<file path="config.mk">
export PLATFORM = ihp-sg13g2
export DESIGN_NAME = id_ex_stage_reg_flat
export DESIGN_NICKNAME = d
export VERILOG_FILES = /design/src/rtl/id_ex_stage_reg_pkg.sv /design/src/rtl/id_ex_stage_reg_if.sv /design/src/rtl/id_ex_stage_reg_hazard_detect.sv /design/src/rtl/id_ex_stage_reg.sv /design/src/flat_wrapper.sv
export SDC_FILE = /design/constraint.sdc
export NUM_CORES = 1
export LEC_CHECK = 0
export ABC_AREA = 1
export BUFFER_PORTS_ARGS = -buffer_cell sg13g2_buf_2
export CAP_MARGIN = 20
export CORE_AREA = 17 17 182 185
export CTS_CLUSTER_DIAMETER = 40
export CTS_CLUSTER_SIZE = 5
export DETAILED_ROUTE_END_ITERATION = 6
export DIE_AREA = 0 0 199 202
export GPL_ROUTABILITY_DRIVEN = 0
export PLACE_DENSITY_LB_ADDON = 0.12
export SYNTH_ARGS = -nofsm -noshare
export SYNTH_HDL_FRONTEND = slang
export SYNTH_SLANG_ARGS = --single-unit
</file>
<file path="constraint.sdc">
create_clock -name clk -period 2.2 [get_ports clk]
set_input_delay 0.55 -clock clk [delete_from_list [all_inputs] [get_ports clk]]
set_output_delay 0.55 -clock clk [all_outputs]
set_load 0.1 [all_outputs]
</file>
<file path="src/rtl/id_ex_stage_reg_pkg.sv">
// Shared definitions for the ID/EX pipeline register: default widths,
// control-bundle bit positions and the control payload layout.
package id_ex_stage_reg_pkg;

  localparam int unsigned DATA_W_DEF = 32;
  localparam int unsigned REG_AW_DEF = 5;
  localparam int unsigned CNT_W_DEF  = 16;

  localparam int unsigned WB_W     = 2;
  localparam int unsigned M_W      = 3;
  localparam int unsigned EX_W     = 2;
  localparam int unsigned ALU_OP_W = 2;

  localparam int unsigned M_MEM_READ = 1;

  // Control bundles keep Control_unit's ascending bit numbering.
  typedef struct packed {
    logic [0:WB_W-1]     wb;
    logic [0:M_W-1]      m;
    logic [0:EX_W-1]     ex;
    logic [ALU_OP_W-1:0] alu_op;
  } ctrl_t;

  function automatic logic is_load(input logic [0:M_W-1] m);
    return m[M_MEM_READ];
  endfunction

endpackage

</file>
<file path="src/rtl/id_ex_stage_reg_if.sv">
// Bus between decode, the ID/EX register and the EX stage.
interface id_ex_stage_reg_if
  import id_ex_stage_reg_pkg::*;
#(
  parameter int unsigned DATA_W = DATA_W_DEF,
  parameter int unsigned REG_AW = REG_AW_DEF,
  parameter int unsigned CNT_W  = CNT_W_DEF
);
  logic [0:WB_W-1]     id_WB;
  logic [0:M_W-1]      id_M;
  logic [0:EX_W-1]     id_EX;
  logic [ALU_OP_W-1:0] id_alu_op;
  logic                id_valid;
  logic [DATA_W-1:0]   id_pc_plus4;
  logic [DATA_W-1:0]   id_rd1;
  logic [DATA_W-1:0]   id_rd2;
  logic [DATA_W-1:0]   id_imm;
  logic [REG_AW-1:0]   id_rs;
  logic [REG_AW-1:0]   id_rt;
  logic [REG_AW-1:0]   id_rd;
  logic                flush_i;
  logic                hold_i;

  logic [0:WB_W-1]     ex_WB;
  logic [0:M_W-1]      ex_M;
  logic [0:EX_W-1]     ex_EX;
  logic [ALU_OP_W-1:0] ex_alu_op;
  logic                ex_valid;
  logic [DATA_W-1:0]   ex_pc_plus4;
  logic [DATA_W-1:0]   ex_rd1;
  logic [DATA_W-1:0]   ex_rd2;
  logic [DATA_W-1:0]   ex_imm;
  logic [REG_AW-1:0]   ex_rs;
  logic [REG_AW-1:0]   ex_rt;
  logic [REG_AW-1:0]   ex_rd;
  logic                stall_o;
  logic [CNT_W-1:0]    bubble_cnt;

  modport master (
    output id_WB, id_M, id_EX, id_alu_op, id_valid, id_pc_plus4,
           id_rd1, id_rd2, id_imm, id_rs, id_rt, id_rd, flush_i, hold_i,
    input  ex_WB, ex_M, ex_EX, ex_alu_op, ex_valid, ex_pc_plus4,
           ex_rd1, ex_rd2, ex_imm, ex_rs, ex_rt, ex_rd, stall_o, bubble_cnt
  );

  modport slave (
    input  id_WB, id_M, id_EX, id_alu_op, id_valid, id_pc_plus4,
           id_rd1, id_rd2, id_imm, id_rs, id_rt, id_rd, flush_i, hold_i,
    output ex_WB, ex_M, ex_EX, ex_alu_op, ex_valid, ex_pc_plus4,
           ex_rd1, ex_rd2, ex_imm, ex_rs, ex_rt, ex_rd, stall_o, bubble_cnt
  );
endinterface

</file>
<file path="src/rtl/id_ex_stage_reg_hazard_detect.sv">
// Load-use hazard: the load in EX writes a register the ID instruction reads.
module id_ex_stage_reg_hazard_detect #(
  parameter int unsigned REG_AW = 5
) (
  input  logic              ex_valid_i,
  input  logic              ex_mem_read_i,
  input  logic [REG_AW-1:0] ex_rt_i,
  input  logic              id_valid_i,
  input  logic [REG_AW-1:0] id_rs_i,
  input  logic [REG_AW-1:0] id_rt_i,
  output logic              hazard_c
);
  // $zero is hard-wired, so a load targeting it is never a real dependency.
  assign hazard_c = ex_valid_i & ex_mem_read_i & id_valid_i
                  & (ex_rt_i != '0)
                  & ((ex_rt_i == id_rs_i) | (ex_rt_i == id_rt_i));
endmodule

</file>
<file path="src/rtl/id_ex_stage_reg.sv">
// ID/EX pipeline register with bubble insertion on load-use hazards and
// branch flush, hold while EX is busy, and a saturating bubble counter.
module id_ex_stage_reg
  import id_ex_stage_reg_pkg::*;
#(
  parameter int unsigned DATA_W = DATA_W_DEF,
  parameter int unsigned REG_AW = REG_AW_DEF,
  parameter int unsigned CNT_W  = CNT_W_DEF
) (
  input logic               clk,
  input logic               rst_n,
  id_ex_stage_reg_if.slave  bus
);

  typedef struct packed {
    ctrl_t             ctrl;
    logic              valid;
    logic [DATA_W-1:0] pc_plus4;
    logic [DATA_W-1:0] rd1;
    logic [DATA_W-1:0] rd2;
    logic [DATA_W-1:0] imm;
    logic [REG_AW-1:0] rs;
    logic [REG_AW-1:0] rt;
    logic [REG_AW-1:0] rd;
  } stage_t;

  stage_t           stage_q, stage_d, id_stage_c;
  logic [CNT_W-1:0] cnt_q, cnt_d;
  logic             hazard_c;
  logic             ex_load_c;
  logic             bubble_c;

  assign id_stage_c = {bus.id_WB, bus.id_M, bus.id_EX, bus.id_alu_op, bus.id_valid,
                       bus.id_pc_plus4, bus.id_rd1, bus.id_rd2, bus.id_imm,
                       bus.id_rs, bus.id_rt, bus.id_rd};

  assign ex_load_c = is_load(stage_q.ctrl.m);

  id_ex_stage_reg_hazard_detect #(.REG_AW(REG_AW)) u_hazard (
    .ex_valid_i    (stage_q.valid),
    .ex_mem_read_i (ex_load_c),
    .ex_rt_i       (stage_q.rt),
    .id_valid_i    (bus.id_valid),
    .id_rs_i       (bus.id_rs),
    .id_rt_i       (bus.id_rt),
    .hazard_c      (hazard_c)
  );

  // A taken branch redirects the PC, so it must never be frozen by a stall.
  assign bus.stall_o = (hazard_c | bus.hold_i) & ~bus.flush_i;

  // Priority: flush, then hold, then hazard, then normal advance.
  always_comb begin
    stage_d  = stage_q;
    cnt_d    = cnt_q;
    bubble_c = 1'b0;
    if (bus.flush_i) begin
      bubble_c = 1'b1;
    end else if (bus.hold_i) begin
      bubble_c = 1'b0;
    end else if (hazard_c) begin
      bubble_c = 1'b1;
    end else begin
      stage_d = id_stage_c;
    end
    if (bubble_c) begin
      stage_d = '0;
      if (cnt_q != '1) cnt_d = cnt_q + CNT_W'(1);
    end
  end

  always_ff @(posedge clk or negedge rst_n) begin
    if (!rst_n) begin
      stage_q <= '0;
      cnt_q   <= '0;
    end else begin
      stage_q <= stage_d;
      cnt_q   <= cnt_d;
    end
  end

  assign bus.ex_WB       = stage_q.ctrl.wb;
  assign bus.ex_M        = stage_q.ctrl.m;
  assign bus.ex_EX       = stage_q.ctrl.ex;
  assign bus.ex_alu_op   = stage_q.ctrl.alu_op;
  assign bus.ex_valid    = stage_q.valid;
  assign bus.ex_pc_plus4 = stage_q.pc_plus4;
  assign bus.ex_rd1      = stage_q.rd1;
  assign bus.ex_rd2      = stage_q.rd2;
  assign bus.ex_imm      = stage_q.imm;
  assign bus.ex_rs       = stage_q.rs;
  assign bus.ex_rt       = stage_q.rt;
  assign bus.ex_rd       = stage_q.rd;
  assign bus.bubble_cnt  = cnt_q;

endmodule

</file>
<file path="src/flat_wrapper.sv">
// flat-port wrapper written by rule: the top's interface ports become plain ports
module id_ex_stage_reg_flat import id_ex_stage_reg_pkg::*;
#(
  parameter int unsigned DATA_W = DATA_W_DEF,
  parameter int unsigned REG_AW = REG_AW_DEF,
  parameter int unsigned CNT_W  = CNT_W_DEF
)
  (clk, rst_n, bus_id_WB, bus_id_M, bus_id_EX, bus_id_alu_op, bus_id_valid, bus_id_pc_plus4, bus_id_rd1, bus_id_rd2, bus_id_imm, bus_id_rs, bus_id_rt, bus_id_rd, bus_flush_i, bus_hold_i, bus_ex_WB, bus_ex_M, bus_ex_EX, bus_ex_alu_op, bus_ex_valid, bus_ex_pc_plus4, bus_ex_rd1, bus_ex_rd2, bus_ex_imm, bus_ex_rs, bus_ex_rt, bus_ex_rd, bus_stall_o, bus_bubble_cnt);
  id_ex_stage_reg_if #(.DATA_W(DATA_W), .REG_AW(REG_AW), .CNT_W(CNT_W)) bus_i ();
  input logic clk;
  input logic rst_n;
  input wire logic [$bits(bus_i.id_WB)-1:0] bus_id_WB;
  input wire logic [$bits(bus_i.id_M)-1:0] bus_id_M;
  input wire logic [$bits(bus_i.id_EX)-1:0] bus_id_EX;
  input wire logic [$bits(bus_i.id_alu_op)-1:0] bus_id_alu_op;
  input wire logic [$bits(bus_i.id_valid)-1:0] bus_id_valid;
  input wire logic [$bits(bus_i.id_pc_plus4)-1:0] bus_id_pc_plus4;
  input wire logic [$bits(bus_i.id_rd1)-1:0] bus_id_rd1;
  input wire logic [$bits(bus_i.id_rd2)-1:0] bus_id_rd2;
  input wire logic [$bits(bus_i.id_imm)-1:0] bus_id_imm;
  input wire logic [$bits(bus_i.id_rs)-1:0] bus_id_rs;
  input wire logic [$bits(bus_i.id_rt)-1:0] bus_id_rt;
  input wire logic [$bits(bus_i.id_rd)-1:0] bus_id_rd;
  input wire logic [$bits(bus_i.flush_i)-1:0] bus_flush_i;
  input wire logic [$bits(bus_i.hold_i)-1:0] bus_hold_i;
  output wire logic [$bits(bus_i.ex_WB)-1:0] bus_ex_WB;
  output wire logic [$bits(bus_i.ex_M)-1:0] bus_ex_M;
  output wire logic [$bits(bus_i.ex_EX)-1:0] bus_ex_EX;
  output wire logic [$bits(bus_i.ex_alu_op)-1:0] bus_ex_alu_op;
  output wire logic [$bits(bus_i.ex_valid)-1:0] bus_ex_valid;
  output wire logic [$bits(bus_i.ex_pc_plus4)-1:0] bus_ex_pc_plus4;
  output wire logic [$bits(bus_i.ex_rd1)-1:0] bus_ex_rd1;
  output wire logic [$bits(bus_i.ex_rd2)-1:0] bus_ex_rd2;
  output wire logic [$bits(bus_i.ex_imm)-1:0] bus_ex_imm;
  output wire logic [$bits(bus_i.ex_rs)-1:0] bus_ex_rs;
  output wire logic [$bits(bus_i.ex_rt)-1:0] bus_ex_rt;
  output wire logic [$bits(bus_i.ex_rd)-1:0] bus_ex_rd;
  output wire logic [$bits(bus_i.stall_o)-1:0] bus_stall_o;
  output wire logic [$bits(bus_i.bubble_cnt)-1:0] bus_bubble_cnt;
  assign bus_i.id_WB = bus_id_WB;
  assign bus_i.id_M = bus_id_M;
  assign bus_i.id_EX = bus_id_EX;
  assign bus_i.id_alu_op = bus_id_alu_op;
  assign bus_i.id_valid = bus_id_valid;
  assign bus_i.id_pc_plus4 = bus_id_pc_plus4;
  assign bus_i.id_rd1 = bus_id_rd1;
  assign bus_i.id_rd2 = bus_id_rd2;
  assign bus_i.id_imm = bus_id_imm;
  assign bus_i.id_rs = bus_id_rs;
  assign bus_i.id_rt = bus_id_rt;
  assign bus_i.id_rd = bus_id_rd;
  assign bus_i.flush_i = bus_flush_i;
  assign bus_i.hold_i = bus_hold_i;
  assign bus_ex_WB = bus_i.ex_WB;
  assign bus_ex_M = bus_i.ex_M;
  assign bus_ex_EX = bus_i.ex_EX;
  assign bus_ex_alu_op = bus_i.ex_alu_op;
  assign bus_ex_valid = bus_i.ex_valid;
  assign bus_ex_pc_plus4 = bus_i.ex_pc_plus4;
  assign bus_ex_rd1 = bus_i.ex_rd1;
  assign bus_ex_rd2 = bus_i.ex_rd2;
  assign bus_ex_imm = bus_i.ex_imm;
  assign bus_ex_rs = bus_i.ex_rs;
  assign bus_ex_rt = bus_i.ex_rt;
  assign bus_ex_rd = bus_i.ex_rd;
  assign bus_stall_o = bus_i.stall_o;
  assign bus_bubble_cnt = bus_i.bubble_cnt;
  id_ex_stage_reg #(.DATA_W(DATA_W), .REG_AW(REG_AW), .CNT_W(CNT_W)) u_core (.clk(clk), .rst_n(rst_n), .bus(bus_i));
endmodule
</file>
* Word level (Yosys, flattened, before mapping)
Cells that the tools add are included.
** Word-level totals
- Word-level logic and storage cells :: 38
- Output and inout bits :: 170
- Register bits :: 169
- Input bits :: 157
** Cells by class
- Mux-type cells :: 7
- Equal/unequal tests :: 6
- Bitwise logic cells :: 8
- Reduce and logical (&&, ||, !) cells :: 3
- $add $sub $neg :: 1
** Operator list (count)
- 153-bit 2-to-1 mux :: 4
- 16-bit by 1-bit adder with 16-bit output, second input constant :: 1
- 16-bit inequality test, second input constant :: 1
- 5-bit equality test :: 2
- 1-bit AND :: 5
- 5-bit nonzero test :: 1
- 2-bit by 1-bit inequality test with 1-bit output, second input constant :: 2
- 1-bit 2-to-1 mux :: 3
- 3-bit AND reduction :: 1
- 2-bit inequality test, second input constant :: 1
- 1-bit bitwise OR :: 2
- 2-bit AND reduction :: 1
- 1-bit NOT :: 1

* Depth between registers and ports, before layout
Gate-level depths: netlist of the first run.
- Depth after elaboration :: 9
- Mapped depth :: 12

* Hierarchy
From an unflattened synthesis of the first run, not the netlist that was laid out.
** Second synthesis, totals
- Cells, all modules :: 807
- Area, all modules :: 13459.2 µm²
** Modules (own cells, without submodules)
- id_ex_stage_reg :: cells each 779, sequential area each 8279.1 µm², area an instance 13185.2 µm², times used 1
- id_ex_stage_reg_hazard_detect :: cells each 28, sequential area each 0.0 µm², area an instance 274.0 µm², times used 1

* Worst setup path after synthesis of the first run
OpenSTA, ideal clock, no wires.
- Path type :: reg-to-output
- From :: register u_core.stage_q, in the netlist u_core.bus.ex_rt[1]
- To :: output bus_stall_o
- Required time :: 1.650 ns
- Stages on the path, launching flop included :: 7
- Setup slack :: 0.032 ns
- Arrival time :: 1.618 ns
- Cell sequence :: dfrbpq_1 -> xnor2_1 -> nor2b_1 -> nand4_1 -> o21ai_1 -> nand2_1 -> a21oi_1
** On the way
- Cells in the longest elaborated chain, start to end :: 5
** RTL lines
- start: declaration :: RTL line id_ex_stage_reg.sv:27 : stage_t stage_q, stage_d, id_stage_c;
- start signal: assignment :: RTL line id_ex_stage_reg.sv:77 : stage_q <= stage_d;
- 5-bit equality test or 5-bit nonzero test (tied branches) :: RTL line id_ex_stage_reg_hazard_detect.sv:16, id_ex_stage_reg_hazard_detect.sv:15
- 1-bit bitwise OR or 1-bit AND (tied branches) :: RTL line id_ex_stage_reg_hazard_detect.sv:16, id_ex_stage_reg_hazard_detect.sv:15
- 1-bit AND (*) :: RTL line id_ex_stage_reg_hazard_detect.sv:16 : & ((ex_rt_i == id_rs_i) | (ex_rt_i == id_rt_i));
- 1-bit bitwise OR (*) :: RTL line id_ex_stage_reg.sv:50 : assign bus.stall_o = (hazard_c | bus.hold_i) & ~bus.flush_i;
- 1-bit AND (*) :: RTL line id_ex_stage_reg.sv:50
- end: declaration :: RTL line flat_wrapper.sv:38 : output wire logic [$bits(bus_i.stall_o)-1:0] bus_stall_o;
Mark *: on every way between the ends. The rest lies on a longest branch, timed or not.

* Worst setup path after layout of the first run
Same ends and word-level chain as after synthesis.

==> metrics.txt, run 1 <==
# TYPE chip_impl_metric gauge
chip_impl_metric{name="io_pins",unit=""} 327
chip_impl_metric{name="buffer_ports.inserted",unit=""} 326
chip_impl_metric{name="synth_sequential_area_ratio",unit="%"} 61.8
chip_impl_metric{name="worst-slew-pin-transition",unit="ns"} 0.256
chip_impl_metric{name="fillers",unit=""} 1295
chip_impl_metric{name="placed_cells_incl_taps",unit=""} 1192
chip_impl_metric{name="clk_transition_reported_paths",unit="ns"} 0.02
chip_impl_info{name="synth_top_cells_by_count",value="181 x sg13g2_nand3_1, 169 x sg13g2_dfrbpq_1, 160 x sg13g2_inv_1, 157 x sg13g2_o21ai_1, 51 x sg13g2_buf_1"} 1
chip_impl_metric{name="yosys.area_share.xor_xnor",unit="%"} 1.95
chip_impl_metric{name="cts-htree-levels",unit=""} 5
chip_impl_metric{name="placeableCoreArea",unit="um2"} 26800
chip_impl_metric{name="std_cell_rows",unit=""} 43
chip_impl_metric{name="n_antenna_cell",unit=""} 0
chip_impl_metric{name="final.period_utilization",unit="%"} 90.4
chip_impl_info{name="slowest_stage",value="sg13g2_dfrbpq_1"} 1
chip_impl_metric{name="multiplexer_area_fraction_after_synthesis",unit="%"} 0
chip_impl_metric{name="initial_core_util",unit="%"} 50.1
chip_impl_metric{name="ys_ff_latch",unit=""} 169
chip_impl_metric{name="drt-pass1-iter-count",unit=""} 4
chip_impl_metric{name="finalSetupViolCount",unit=""} 0
chip_impl_metric{name="total_leakage_power",unit="nW"} 653
chip_impl_metric{name="hold_buffers",unit=""} 0
chip_impl_metric{name="syn_nets",unit=""} 954
chip_impl_metric{name="cts-buffers-inserted",unit=""} 49
chip_impl_info{name="setup.worst_path.end_class",value="output pin"} 1
chip_impl_metric{name="yosys.cell_types.count",unit=""} 20
chip_impl_info{name="clock_tree_root_buffer_cell",value="sg13g2_buf_8"} 1
chip_impl_metric{name="yosys_warnings",unit=""} 1
chip_impl_metric{name="vias_per_cell",unit=""} 5.46
chip_impl_info{name="r2r-end",value="u_core.bus.bubble_cnt[8]"} 1
chip_impl_metric{name="syn-cell-area",unit="um2"} 13400
chip_impl_metric{name="cts_resized",unit=""} 0
chip_impl_info{name="setup.worst_path.start_class",value="register"} 1
chip_impl_metric{name="multi_input_gate_area_in_the_final_layout",unit="um2"} 3820
chip_impl_metric{name="drcViolationCount",unit=""} 0
chip_impl_metric{name="achievable_frequency",unit="MHz"} 503
chip_impl_info{name="synth_area_leader_cell",value="sg13g2_dfrbpq_1"} 1
chip_impl_metric{name="numClockSinks",unit=""} 169
chip_impl_metric{name="synth_compound_gate_area_share",unit="%"} 10.9
chip_impl_info{name="yosys.cell_count.top_type",value="sg13g2_nand3_1"} 1
chip_impl_metric{name="route.final.wire_length",unit="mm"} 33.8
chip_impl_metric{name="max-cap-violations",unit=""} 0
chip_impl_metric{name="worst_hold_slack",unit="ns"} 0.293
chip_impl_info{name="crit_path_cell_trace",value="xnor2_1 > nor2b_1 > nand4_1 > o21ai_1 > nand2_1 > a21oi_1 > buf_2"} 1
chip_impl_metric{name="maximum_number_of_pins_on_one_net_before_global_route_repair",unit=""} 17
chip_impl_info{name="grt_setup_unrepaired",value="false"} 1
chip_impl_info{name="synth_top_cells_by_area",value="sg13g2_dfrbpq_1 62%, sg13g2_nand3_1 12%, sg13g2_o21ai_1 11%"} 1
chip_impl_metric{name="clkLatencyLatePin",unit="ns"} 0.37
chip_impl_info{name="cts_tree",value="built"} 1
chip_impl_metric{name="postSynthAreaPerCell",unit="um2"} 16.8
chip_impl_metric{name="clock_path_buffers",unit=""} 3
chip_impl_metric{name="drv_slew",unit=""} 0
chip_impl_info{name="critical_path_class",value="reg2out"} 1
chip_impl_metric{name="design.final.nets",unit=""} 1400
chip_impl_metric{name="logic_depth_of_the_worst_register_to_register_path",unit=""} 11
chip_impl_metric{name="overflow",unit=""} 0
chip_impl_metric{name="fp.dieH",unit="um"} 202
chip_impl_metric{name="grt_first_pass_wirelength",unit="mm"} 50.3
chip_impl_metric{name="place_ws",unit="ns"} 0.214
chip_impl_metric{name="cts.repair_timing.setup_buffer_count",unit=""} 0
chip_impl_info{name="yosys_most_used_dff",value="sg13g2_dfrbpq_1"} 1
chip_impl_metric{name="regArea",unit="um2"} 8280
chip_impl_metric{name="timing_hold_violations_final",unit=""} 0
chip_impl_info{name="worst_min_delay_path_endpoint",value="u_core.bus.ex_rd1[17]"} 1
chip_impl_metric{name="hpwlAfterDp",unit="mm"} 27.2
chip_impl_info{name="hold_crit_class",value="reg2reg"} 1
chip_impl_metric{name="pwr_density_cell",unit="nW/um2"} 489
chip_impl_metric{name="cp.arrival",unit="ns"} 1.44
chip_impl_info{name="status",value="complete, but fails checks"} 1
chip_impl_metric{name="gr-usage-all-layers",unit="%"} 10.9
chip_impl_info{name="violations",value="max-fanout violations"} 1
chip_impl_metric{name="min_path_cells",unit=""} 2
chip_impl_metric{name="finalWorstPathRequiredPeriod",unit="ns"} 1.99
chip_impl_metric{name="drive_gt1_share",unit="%"} 31.5
chip_impl_metric{name="max_fanout_violation_count",unit=""} 1
chip_impl_metric{name="flow.area_growth_from_synthesis",unit="%"} 37.7
chip_impl_metric{name="num_vias",unit=""} 6824
chip_impl_metric{name="total_power",unit="W"} 0.00903
chip_impl_metric{name="detail_route.wl_per_cell",unit="um"} 27.0
chip_impl_metric{name="final_antenna_net_count",unit=""} 0
chip_impl_metric{name="die_area",unit="um2"} 40200
chip_impl_metric{name="finish.cell_count_without_fillers",unit=""} 1250
chip_impl_metric{name="detailedRoute.firstIterationViolations",unit=""} 306
chip_impl_metric{name="die_w",unit="um"} 199
chip_impl_metric{name="area_fraction_of_the_dominant_cell_type_after_synthesis",unit="%"} 61.8
chip_impl_metric{name="setup-tns-final",unit="ns"} 0
chip_impl_metric{name="synth_simple_gate_area_share",unit="%"} 15.6
chip_impl_info{name="rr_startpoint",value="u_core.bus.bubble_cnt[1]"} 1
chip_impl_metric{name="worst_setup_slack_final",unit="ns"} 0.211
chip_impl_metric{name="gate_count_post_synth",unit=""} 797
chip_impl_info{name="main_combinational_cell_family_by_area_after_synthesis",value="simple AND/OR/NAND/NOR gates"} 1
chip_impl_metric{name="timing.slew.headroom",unit="%"} 89.8
chip_impl_info{name="hp-start",value="u_core.bus.ex_rd1[17]"} 1
chip_impl_metric{name="ff2ff_setup_slack",unit="ns"} 0.37
chip_impl_metric{name="finClkSkew",unit="ns"} 0.00734
chip_impl_metric{name="grt_pass1_vias",unit=""} 7229
chip_impl_metric{name="antenna_found_initial",unit=""} 0
chip_impl_metric{name="cp.required",unit="ns"} 1.65
chip_impl_metric{name="irDropWorstVdd",unit="mV"} 10.8
chip_impl_metric{name="slowest_delay",unit="ns"} 0.26
chip_impl_metric{name="nWellTaps",unit=""} 0
chip_impl_metric{name="path_max_fanout",unit=""} 5
==> power by group <==
part | total, W | internal, W | switching [W]
combinational | 0.00135 | 0.000311 | 0.00104
sequential | 0.00449 | 0.00440 | 0.0000922
clock | 0.00318 | 0.00217 | 0.00101
total | 0.00903 | 0.00688 | 0.00215
==> worst max-delay path, delay by kind of cell, from the launching register on <==
kind,cells,cell delay (ns)
xor gates and xnor gates,1,0.13
AOI/OAI and AO/OA,2,0.14
DFF,1,0.26
buffers and inverters,1,0.24
and+or+nand+nor,3,0.31
==> registers in the layout, summed over array words and instances (netlist names), 5 cells and up <==
| name | flops |
|---|---|
| u_core.bus.ex_imm | 32 |
| u_core.bus.ex_pc_plus4 | 32 |
| u_core.bus.ex_rd1 | 32 |
| u_core.bus.ex_rd2 | 32 |
| u_core.bus.bubble_cnt | 16 |
| u_core.bus.ex_rd | 5 |
| u_core.bus.ex_rs | 5 |
| u_core.bus.ex_rt | 5 |
==> cell usage in the layout, fill, tap and decap left out <==
cell | Yosys | layout
sg13g2_nor2b_1 | 5 | 5
sg13g2_nand3b_1 | 1 | 1
sg13g2_nor2_1 | 5 | 5
sg13g2_inv_1 | 160 | 169
sg13g2_dfrbpq_1 | 169 | 169
sg13g2_buf_4 | 2 | 1
sg13g2_nor3_2 | 3 | 3
sg13g2_nand3_1 | 181 | 181
sg13g2_nand2_2 | 2 | 2
sg13g2_nor3_1 | 1 | 1
sg13g2_nand2_1 | 31 | 31
sg13g2_xor2_1 | 5 | 5
sg13g2_buf_2 | 1 | 335
sg13g2_xnor2_1 | 13 | 13
sg13g2_a21oi_1 | 4 | 4
sg13g2_buf_16 | 0 | 16
sg13g2_nand4_1 | 4 | 4
sg13g2_buf_8 | 1 | 36
sg13g2_nor2_2 | 1 | 1
sg13g2_buf_1 | 51 | 111
sg13g2_o21ai_1 | 157 | 157
==> logic make-up after synthesis <==
logic type	after synthesis
flops	169
compound gates	161
simple gates	234
buf+inv	215
xor+xnor	18
==> worst max path at each step <==
stage,cells after the start,endpoint,slack [ns],start
finish,7,bus_stall_o,0.21,u_core.bus.ex_rt[1]
global route,6,bus_stall_o,0.11,u_core.bus.ex_rt[1]
CTS,6,bus_stall_o,0.18,u_core.bus.ex_rt[1]
detailed placement,12,u_core.bus.bubble_cnt[8],0.21,bus_id_rs[1]
global placement,7,bus_stall_o,0.25,bus_id_rs[2]
floorplan,6,bus_stall_o,0.03,u_core.bus.ex_rt[1]
==> final cells by class <==
type	instances	area share (%)
Clock inverter	9	0.266
Sequential cell	169	44.9
Timing Repair Buffer	450	21.3
Multi-Input combinational cell	413	20.7
Inverter	160	4.72
Clock buffer	49	8.15
==> layer usage <==
layer,global-route usage [%],wire (um)
Metal3,18.3,15700
Metal5,0,9
Metal4,0.203,694
Metal2,25.8,17300
==> through the flow <==
step / area (um2) / util (%)
6_report: 18500 / 68.9
5_1_grt: 18500 / 68.9
4_1_cts: 18500 / 68.9
3_5_place_dp: 16900 / 63.1
3_3_place_gp: 16900 / 63.1
2_1_floorplan: 13400 / -
(Power assumes the default switching activity.)
==> run 2, diff against run 1 <==
--- a/config.mk
+++ b/config.mk
@@ -8,11 +8,11 @@
 export ABC_AREA = 1
 export BUFFER_PORTS_ARGS = -buffer_cell sg13g2_buf_2
 export CAP_MARGIN = 20
-export CORE_AREA = 17 17 182 185
+export CORE_AREA = 24 24 189 192
 export CTS_CLUSTER_DIAMETER = 40
 export CTS_CLUSTER_SIZE = 5
 export DETAILED_ROUTE_END_ITERATION = 6
-export DIE_AREA = 0 0 199 202
+export DIE_AREA = 0 0 213 216
 export GPL_ROUTABILITY_DRIVEN = 0
 export PLACE_DENSITY_LB_ADDON = 0.12
 export SYNTH_ARGS = -nofsm -noshare
==> constraint.sdc (replaced) <==
create_clock -name clk -period 2.2 [get_ports clk]
set_input_delay 0.55 -clock clk [delete_from_list [all_inputs] [get_ports clk]]
set_output_delay 0.55 -clock clk [all_outputs]
set_load 0.005 [all_outputs]
==> run 2 against run 1 <==
Effect of this change: the run still ends with max-fanout violations unresolved; hold slack improved by 0.00081 ns; clock power hardly changed; sequential cell count stayed put; clock-buffer cell count is the same; register-to-register slack got worse by 0.16 ns; total power fell by 8.3%; die area rose by 14%; non-clock buffer count down 5; combinational power down 52%; routed wire length grew 5.8%; core utilization down 0.28 points; largest power group unchanged.
==> metrics.txt, run 2 (synthesis gave the netlist of run 1 again) <==
# TYPE chip_impl_metric gauge
chip_impl_info{name="setup.worst_path.end_class",value="register"} 1
chip_impl_metric{name="finalSetupViolCount",unit=""} 0
chip_impl_metric{name="final_antenna_net_count",unit=""} 0
chip_impl_metric{name="cts-buffers-inserted",unit=""} 49
chip_impl_metric{name="final.period_utilization",unit="%"} 90.6
chip_impl_info{name="critical_path_class",value="reg2reg"} 1
chip_impl_metric{name="nWellTaps",unit=""} 0
chip_impl_metric{name="achievable_frequency",unit="MHz"} 502
chip_impl_info{name="violations",value="max-fanout violations"} 1
chip_impl_metric{name="die_area",unit="um2"} 46000
chip_impl_metric{name="detail_route.wl_per_cell",unit="um"} 28.7
chip_impl_info{name="clock_tree_root_buffer_cell",value="sg13g2_buf_8"} 1
chip_impl_metric{name="initial_core_util",unit="%"} 50.1
chip_impl_metric{name="max_fanout_violation_count",unit=""} 1
chip_impl_metric{name="die_w",unit="um"} 213
chip_impl_metric{name="drive_gt1_share",unit="%"} 31.2
chip_impl_metric{name="grt_pass1_vias",unit=""} 7195
chip_impl_info{name="grt_setup_unrepaired",value="false"} 1
chip_impl_metric{name="detailedRoute.firstIterationViolations",unit=""} 395
chip_impl_metric{name="buffer_ports.inserted",unit=""} 326
chip_impl_metric{name="antenna_found_initial",unit=""} 0
chip_impl_metric{name="seq_power_share",unit="%"} 54.2
chip_impl_metric{name="finClkSkew",unit="ns"} 0.00568
chip_impl_metric{name="use_metal3",unit="%"} 17.3
chip_impl_metric{name="gr-usage-all-layers",unit="%"} 10.1
chip_impl_metric{name="multi_input_gate_area_in_the_final_layout",unit="um2"} 3820
chip_impl_metric{name="num_vias",unit=""} 6853
chip_impl_metric{name="std_cell_rows",unit=""} 43
chip_impl_info{name="final_cell_mix",value="331 x sg13g2_buf_2, 181 x sg13g2_nand3_1, 169 x sg13g2_inv_1, 169 x sg13g2_dfrbpq_1, 157 x sg13g2_o21ai_1"} 1
chip_impl_metric{name="n_antenna_cell",unit=""} 0
chip_impl_metric{name="path_max_fanout",unit=""} 8
chip_impl_metric{name="clk_transition_reported_paths",unit="ns"} 0.03
chip_impl_metric{name="max-cap-violations",unit=""} 0
chip_impl_metric{name="regArea",unit="um2"} 8280
chip_impl_metric{name="timing_hold_violations_final",unit=""} 0
chip_impl_metric{name="total_leakage_power",unit="nW"} 657
chip_impl_metric{name="cellInternalPower",unit="W"} 0.00687
chip_impl_info{name="setup.worst_path.start_class",value="register"} 1
chip_impl_metric{name="hpwlAfterDp",unit="mm"} 29.4
chip_impl_info{name="grt_most_used_layer",value="Metal2"} 1
chip_impl_metric{name="irDropWorstVdd",unit="mV"} 7.04
chip_impl_metric{name="timing.slew.headroom",unit="%"} 88.6
chip_impl_metric{name="finalWorstPathRequiredPeriod",unit="ns"} 1.99
chip_impl_metric{name="cts.repair_timing.setup_buffer_count",unit=""} 0
chip_impl_metric{name="drt-pass1-iter-count",unit=""} 4
chip_impl_metric{name="power_switching",unit="W"} 0.00141
chip_impl_metric{name="fillers",unit=""} 1283
chip_impl_metric{name="clock_path_buffers",unit=""} 3
chip_impl_metric{name="worst_setup_slack_final",unit="ns"} 0.208
chip_impl_metric{name="route.final.wire_length",unit="mm"} 35.7
chip_impl_metric{name="overflow",unit=""} 0
chip_impl_metric{name="placeableCoreArea",unit="um2"} 26800
chip_impl_metric{name="drcViolationCount",unit=""} 0
chip_impl_metric{name="vias_per_cell",unit=""} 5.50
chip_impl_info{name="status",value="complete, but fails checks"} 1
chip_impl_metric{name="worst-slew-pin-transition",unit="ns"} 0.286
chip_impl_info{name="layout.cells.most_common",value="sg13g2_buf_2"} 1
chip_impl_metric{name="pwr_density_cell",unit="nW/um2"} 450
chip_impl_metric{name="cp.arrival",unit="ns"} 2.24
chip_impl_metric{name="cts-htree-levels",unit=""} 5
chip_impl_metric{name="maximum_number_of_pins_on_one_net_before_global_route_repair",unit=""} 17
chip_impl_metric{name="numClockSinks",unit=""} 169
chip_impl_metric{name="cts_resized",unit=""} 0
chip_impl_metric{name="grtUsagemetal4",unit="%"} 0.364
chip_impl_metric{name="gr-usage-metal2",unit="%"} 23.4
chip_impl_info{name="hold_crit_class",value="reg2reg"} 1
chip_impl_metric{name="place_ws",unit="ns"} 0.159
chip_impl_metric{name="setup-tns-final",unit="ns"} 0
chip_impl_metric{name="fp.dieH",unit="um"} 216
chip_impl_metric{name="hold_buffers",unit=""} 0
chip_impl_metric{name="io_pins",unit=""} 327
chip_impl_metric{name="drv_slew",unit=""} 0
chip_impl_metric{name="share_clk_of_total_power",unit="%"} 38.0
chip_impl_metric{name="finalCoreUtilization",unit="%"} 68.7
chip_impl_metric{name="flow.area_growth_from_synthesis",unit="%"} 37.1
chip_impl_metric{name="grt_first_pass_wirelength",unit="mm"} 52.2
chip_impl_info{name="cts_tree",value="built"} 1
chip_impl_metric{name="power.switching_fraction",unit="%"} 17.0
chip_impl_metric{name="clkLatencyLatePin",unit="ns"} 0.37
chip_impl_metric{name="cp.required",unit="ns"} 2.45
chip_impl_metric{name="pwr-share-comb",unit="%"} 7.8
chip_impl_metric{name="worst_hold_slack",unit="ns"} 0.294
chip_impl_metric{name="design.final.nets",unit=""} 1395
-- run 2: cell count changes in the layout (fill, tap and decap cells not counted) --
cell,previous run,this run
sg13g2_buf_2,335,331
sg13g2_buf_8,36,34
sg13g2_buf_1,111,112
-- run 2: per-stage QoR --
stage          instances  instance area [um2]  total power, W
6_report            1245                18400         0.00828
5_1_grt             1245                18400         0.00854
4_1_cts             1245                18400         0.00832
3_5_place_dp        1187                16800         0.00517
3_3_place_gp        1187                16800         0.00515
2_1_floorplan        797                13400         0.00475
-- run 2: layer usage --
metal	up-vias	routed length [um]
Metal5	-	0
Metal4	0	1190
Metal3	126	17000
Metal2	3101	17500
Metal1	3626	-
-- run 2: final timing paths --
| kind | cells past startpoint | slack, ns | startpoint | endpoint |
|---|---|---|---|---|
| max in group asynchronous | 4 | 1.13 | rst_n | u_core.bus.ex_rd1[26] |
| setup reg to reg | 11 | 0.21 | u_core.bus.bubble_cnt[0] | u_core.bus.bubble_cnt[6] |
| hold / removal | 2 | 0.29 | u_core.bus.ex_pc_plus4[3] | u_core.bus.ex_pc_plus4[3] |
| min in group asynchronous | 2 | 0.52 | rst_n | u_core.bus.bubble_cnt[13] |
| setup / recovery | 11 | 0.21 | u_core.bus.bubble_cnt[0] | u_core.bus.bubble_cnt[6] |
| hold reg to reg | 2 | 0.29 | u_core.bus.ex_pc_plus4[3] | u_core.bus.ex_pc_plus4[3] |
-- run 2: power groups by stage --
stage                     logic (W)  registers, W  clock network, W
after floorplan            0.000238       0.00451                 0
after global placement     0.000639       0.00451                 0
after detailed placement   0.000646       0.00452                 0
after CTS                  0.000652       0.00449           0.00318
after global routing       0.000719       0.00450           0.00331
final                      0.000645       0.00449           0.00315
-- run 2: final cells by class --
type,instances,share of cell area (%)
Sequential cell,169,45.1
Timing Repair Buffer,445,21.0
Multi-Input combinational cell,413,20.8
Clock buffer,49,8.19
Inverter,160,4.74
Clock inverter,9,0.267
-- run 2: critical path, stage by stage (launching register included) --
cell,delay (ns)
sg13g2_dfrbpq_1,0.23
sg13g2_nand2_2,0.10
sg13g2_nor3_2,0.09
sg13g2_nand4_1,0.21
sg13g2_nor3_2,0.20
sg13g2_nand4_1,0.30
sg13g2_nor2_2,0.12
sg13g2_nand3_1,0.17
sg13g2_nand2_2,0.12
sg13g2_buf_1,0.18
sg13g2_nand3_1,0.10
sg13g2_nand2_1,0.05
==> run 3, diff against run 2 <==
--- a/config.mk
+++ b/config.mk
@@ -14,7 +14,7 @@
 export DETAILED_ROUTE_END_ITERATION = 6
 export DIE_AREA = 0 0 213 216
 export GPL_ROUTABILITY_DRIVEN = 0
-export PLACE_DENSITY_LB_ADDON = 0.12
+export PLACE_DENSITY = 0.94
 export SYNTH_ARGS = -nofsm -noshare
 export SYNTH_HDL_FRONTEND = slang
 export SYNTH_SLANG_ARGS = --single-unit
==> run 3 against run 2 <==
Effect of this change: clock-buffer cell count unchanged; routed wire length increased by 4.3%; the flow still finishes with violations (max-fanout violations); sequential power about the same; core utilization increased by 0.22 points; combinational power increased by 3%; sequential cell count unchanged; via count increased by 3.6%; die area unchanged; global-route usage increased by 0.36 points; non-clock buffer count increased by 2.
==> metrics.txt, run 3 (synthesis gave the netlist of run 1 again) <==
# TYPE chip_impl_metric gauge
chip_impl_metric{name="clkLatencyLatePin",unit="ns"} 0.37
chip_impl_info{name="critical_path_class",value="reg2reg"} 1
chip_impl_metric{name="n_antenna_cell",unit=""} 0
chip_impl_info{name="final_cell_mix",value="338 x sg13g2_buf_2, 181 x sg13g2_nand3_1, 169 x sg13g2_inv_1, 169 x sg13g2_dfrbpq_1, 157 x sg13g2_o21ai_1"} 1
chip_impl_metric{name="die_w",unit="um"} 213
chip_impl_metric{name="cts-buffers-inserted",unit=""} 49
chip_impl_metric{name="finalCoreUtilization",unit="%"} 68.9
chip_impl_metric{name="std_cell_rows",unit=""} 43
chip_impl_metric{name="numClockSinks",unit=""} 169
chip_impl_metric{name="timing.slew.headroom",unit="%"} 89.6
chip_impl_metric{name="pwr_density_cell",unit="nW/um2"} 451
chip_impl_metric{name="clock_path_buffers",unit=""} 3
chip_impl_metric{name="placed_cells_incl_taps",unit=""} 1189
chip_impl_metric{name="clk_transition_reported_paths",unit="ns"} 0.03
chip_impl_metric{name="die_area",unit="um2"} 46000
chip_impl_metric{name="logic_depth_of_the_worst_register_to_register_path",unit=""} 11
chip_impl_metric{name="fillers",unit=""} 1223
chip_impl_metric{name="final.period_utilization",unit="%"} 90.1
chip_impl_metric{name="drive_gt1_share",unit="%"} 31.9
chip_impl_metric{name="flow.area_growth_from_synthesis",unit="%"} 37.6
chip_impl_info{name="grt_setup_unrepaired",value="false"} 1
chip_impl_metric{name="finish.cell_count_without_fillers",unit=""} 1247
chip_impl_metric{name="detailedRoute.firstIterationViolations",unit=""} 474
chip_impl_metric{name="finClkSkew",unit="ns"} 0.00598
chip_impl_info{name="hold_crit_class",value="reg2reg"} 1
chip_impl_metric{name="finalWorstPathRequiredPeriod",unit="ns"} 1.98
chip_impl_metric{name="wl_metal2",unit="mm"} 20.0
chip_impl_metric{name="fp.dieH",unit="um"} 216
chip_impl_metric{name="num_vias",unit=""} 7100
chip_impl_metric{name="setup-tns-final",unit="ns"} 0
chip_impl_info{name="violations",value="max-fanout violations"} 1
chip_impl_metric{name="detail_route.wl_per_cell",unit="um"} 29.9
chip_impl_metric{name="worst_hold_slack",unit="ns"} 0.295
chip_impl_metric{name="hpwlAfterDp",unit="mm"} 30.5
chip_impl_metric{name="total_leakage_power",unit="nW"} 668
chip_impl_metric{name="design.final.nets",unit=""} 1397
chip_impl_info{name="setup.worst_path.end_class",value="register"} 1
chip_impl_metric{name="finalSetupViolCount",unit=""} 0
chip_impl_metric{name="cts-htree-levels",unit=""} 5
chip_impl_metric{name="cts_resized",unit=""} 0
chip_impl_info{name="setup.worst_path.start_class",value="register"} 1
chip_impl_metric{name="drt-pass1-iter-count",unit=""} 4
chip_impl_metric{name="timing_hold_violations_final",unit=""} 0
chip_impl_metric{name="ff2ff_setup_slack",unit="ns"} 0.22
chip_impl_metric{name="metal4WireLength",unit="mm"} 1.18
chip_impl_metric{name="overflow",unit=""} 0
chip_impl_info{name="hp-start",value="u_core.bus.ex_imm[29]"} 1
chip_impl_metric{name="wl_metal3",unit="mm"} 16.1
chip_impl_metric{name="vias_per_cell",unit=""} 5.69
chip_impl_info{name="layout.cells.most_common",value="sg13g2_buf_2"} 1
chip_impl_info{name="status",value="complete, but fails checks"} 1
chip_impl_metric{name="achievable_frequency",unit="MHz"} 505
chip_impl_metric{name="path_max_fanout",unit=""} 8
chip_impl_metric{name="cp.required",unit="ns"} 2.45
chip_impl_metric{name="buffer_ports.inserted",unit=""} 326
chip_impl_metric{name="grt_pass1_vias",unit=""} 7141
chip_impl_metric{name="hold_buffers",unit=""} 0
chip_impl_metric{name="final_antenna_net_count",unit=""} 0
chip_impl_metric{name="cts.repair_timing.setup_buffer_count",unit=""} 0
chip_impl_metric{name="cp.arrival",unit="ns"} 2.23
chip_impl_metric{name="initial_core_util",unit="%"} 50.1
chip_impl_metric{name="min_path_cells",unit=""} 2
chip_impl_info{name="worst_min_delay_path_endpoint",value="u_core.bus.ex_imm[29]"} 1
chip_impl_info{name="cts_tree",value="built"} 1
chip_impl_metric{name="worst-slew-pin-transition",unit="ns"} 0.261
chip_impl_metric{name="placeableCoreArea",unit="um2"} 26800
chip_impl_info{name="r2r-end",value="u_core.bus.bubble_cnt[12]"} 1
chip_impl_metric{name="max-cap-violations",unit=""} 0
chip_impl_metric{name="max_fanout_violation_count",unit=""} 1
chip_impl_info{name="rr_startpoint",value="u_core.bus.bubble_cnt[0]"} 1
chip_impl_metric{name="route.final.wire_length",unit="mm"} 37.3
chip_impl_metric{name="drv_slew",unit=""} 0
chip_impl_metric{name="io_pins",unit=""} 327
chip_impl_metric{name="drcViolationCount",unit=""} 0
chip_impl_metric{name="grt_first_pass_wirelength",unit="mm"} 54.6
chip_impl_metric{name="gr-usage-all-layers",unit="%"} 10.5
chip_impl_metric{name="antenna_found_initial",unit=""} 0
chip_impl_metric{name="nWellTaps",unit=""} 0
chip_impl_info{name="clock_tree_root_buffer_cell",value="sg13g2_buf_8"} 1
chip_impl_metric{name="maximum_number_of_pins_on_one_net_before_global_route_repair",unit=""} 17
chip_impl_metric{name="irDropWorstVdd",unit="mV"} 4.36
run 3: cell types whose count changed in the layout (fill, tap and decap cells not counted), sizes merged:
| cell | delta |
|---|---|
| buf | +2 |
run 3: how the worst max path moves through the flow:
stage	from	depth (start not counted)	to	slack, ns
final	u_core.bus.bubble_cnt[0]	11	u_core.bus.bubble_cnt[12]	0.22
after floorplan	bus_id_rt[1]	12	u_core.bus.bubble_cnt[9]	0.48
after global routing	u_core.bus.bubble_cnt[0]	11	u_core.bus.bubble_cnt[12]	0.02
after CTS	u_core.bus.bubble_cnt[0]	11	u_core.bus.bubble_cnt[12]	0.21
after detailed placement	bus_id_rs[2]	13	u_core.bus.ex_rd1[8]	0.13
after global placement	bus_hold_i	9	u_core.bus.ex_rd1[12]	0.23
run 3: area by class of cell:
class	count	area (um2)	share of cell area, %
inverter	160	871	4.72
multi-input combinational	413	3820	20.7
timing repair buffer	447	3910	21.2
clock buffer	49	1500	8.16
sequential	169	8280	44.9
clock inverter	9	49.0	0.266
run 3: worst max-delay path, stage by stage, from the launching register on:
cell             delay, ns
sg13g2_dfrbpq_1       0.25
sg13g2_nand2_2        0.11
sg13g2_nor3_2         0.11
sg13g2_nand4_1        0.22
sg13g2_nor3_2         0.21
sg13g2_nand4_1        0.28
sg13g2_nor2_2         0.10
sg13g2_nand3_1        0.17
sg13g2_nand2_2        0.13
sg13g2_buf_4          0.15
sg13g2_nand3_1        0.09
sg13g2_nand2_1        0.04
run 3: layer usage:
metal   vias up  GRT usage (%)  share of wire [%]
Metal1     3627              -                  -
Metal2     3273           26.5                 54
Metal3      200           16.1                 43
Metal4        0          0.430                3.2
Metal5        -              0                  0
run 3: power breakdown:
part / switching (W) / internal, W
logic: 0.000360 / 0.000303
registers: 0.0000920 / 0.00440
clock network: 0.000997 / 0.00217
run 3: through the flow:
step / setup slack [ns] / total power, W / instance area, um2
floorplan: 0.482 / 0.00475 / 13400
global placement: 0.233 / 0.00515 / 16900
detailed placement: 0.133 / 0.00518 / 16900
CTS: 0.209 / 0.00834 / 18400
global route: 0.0194 / 0.00856 / 18400
finish: 0.218 / 0.00832 / 18400
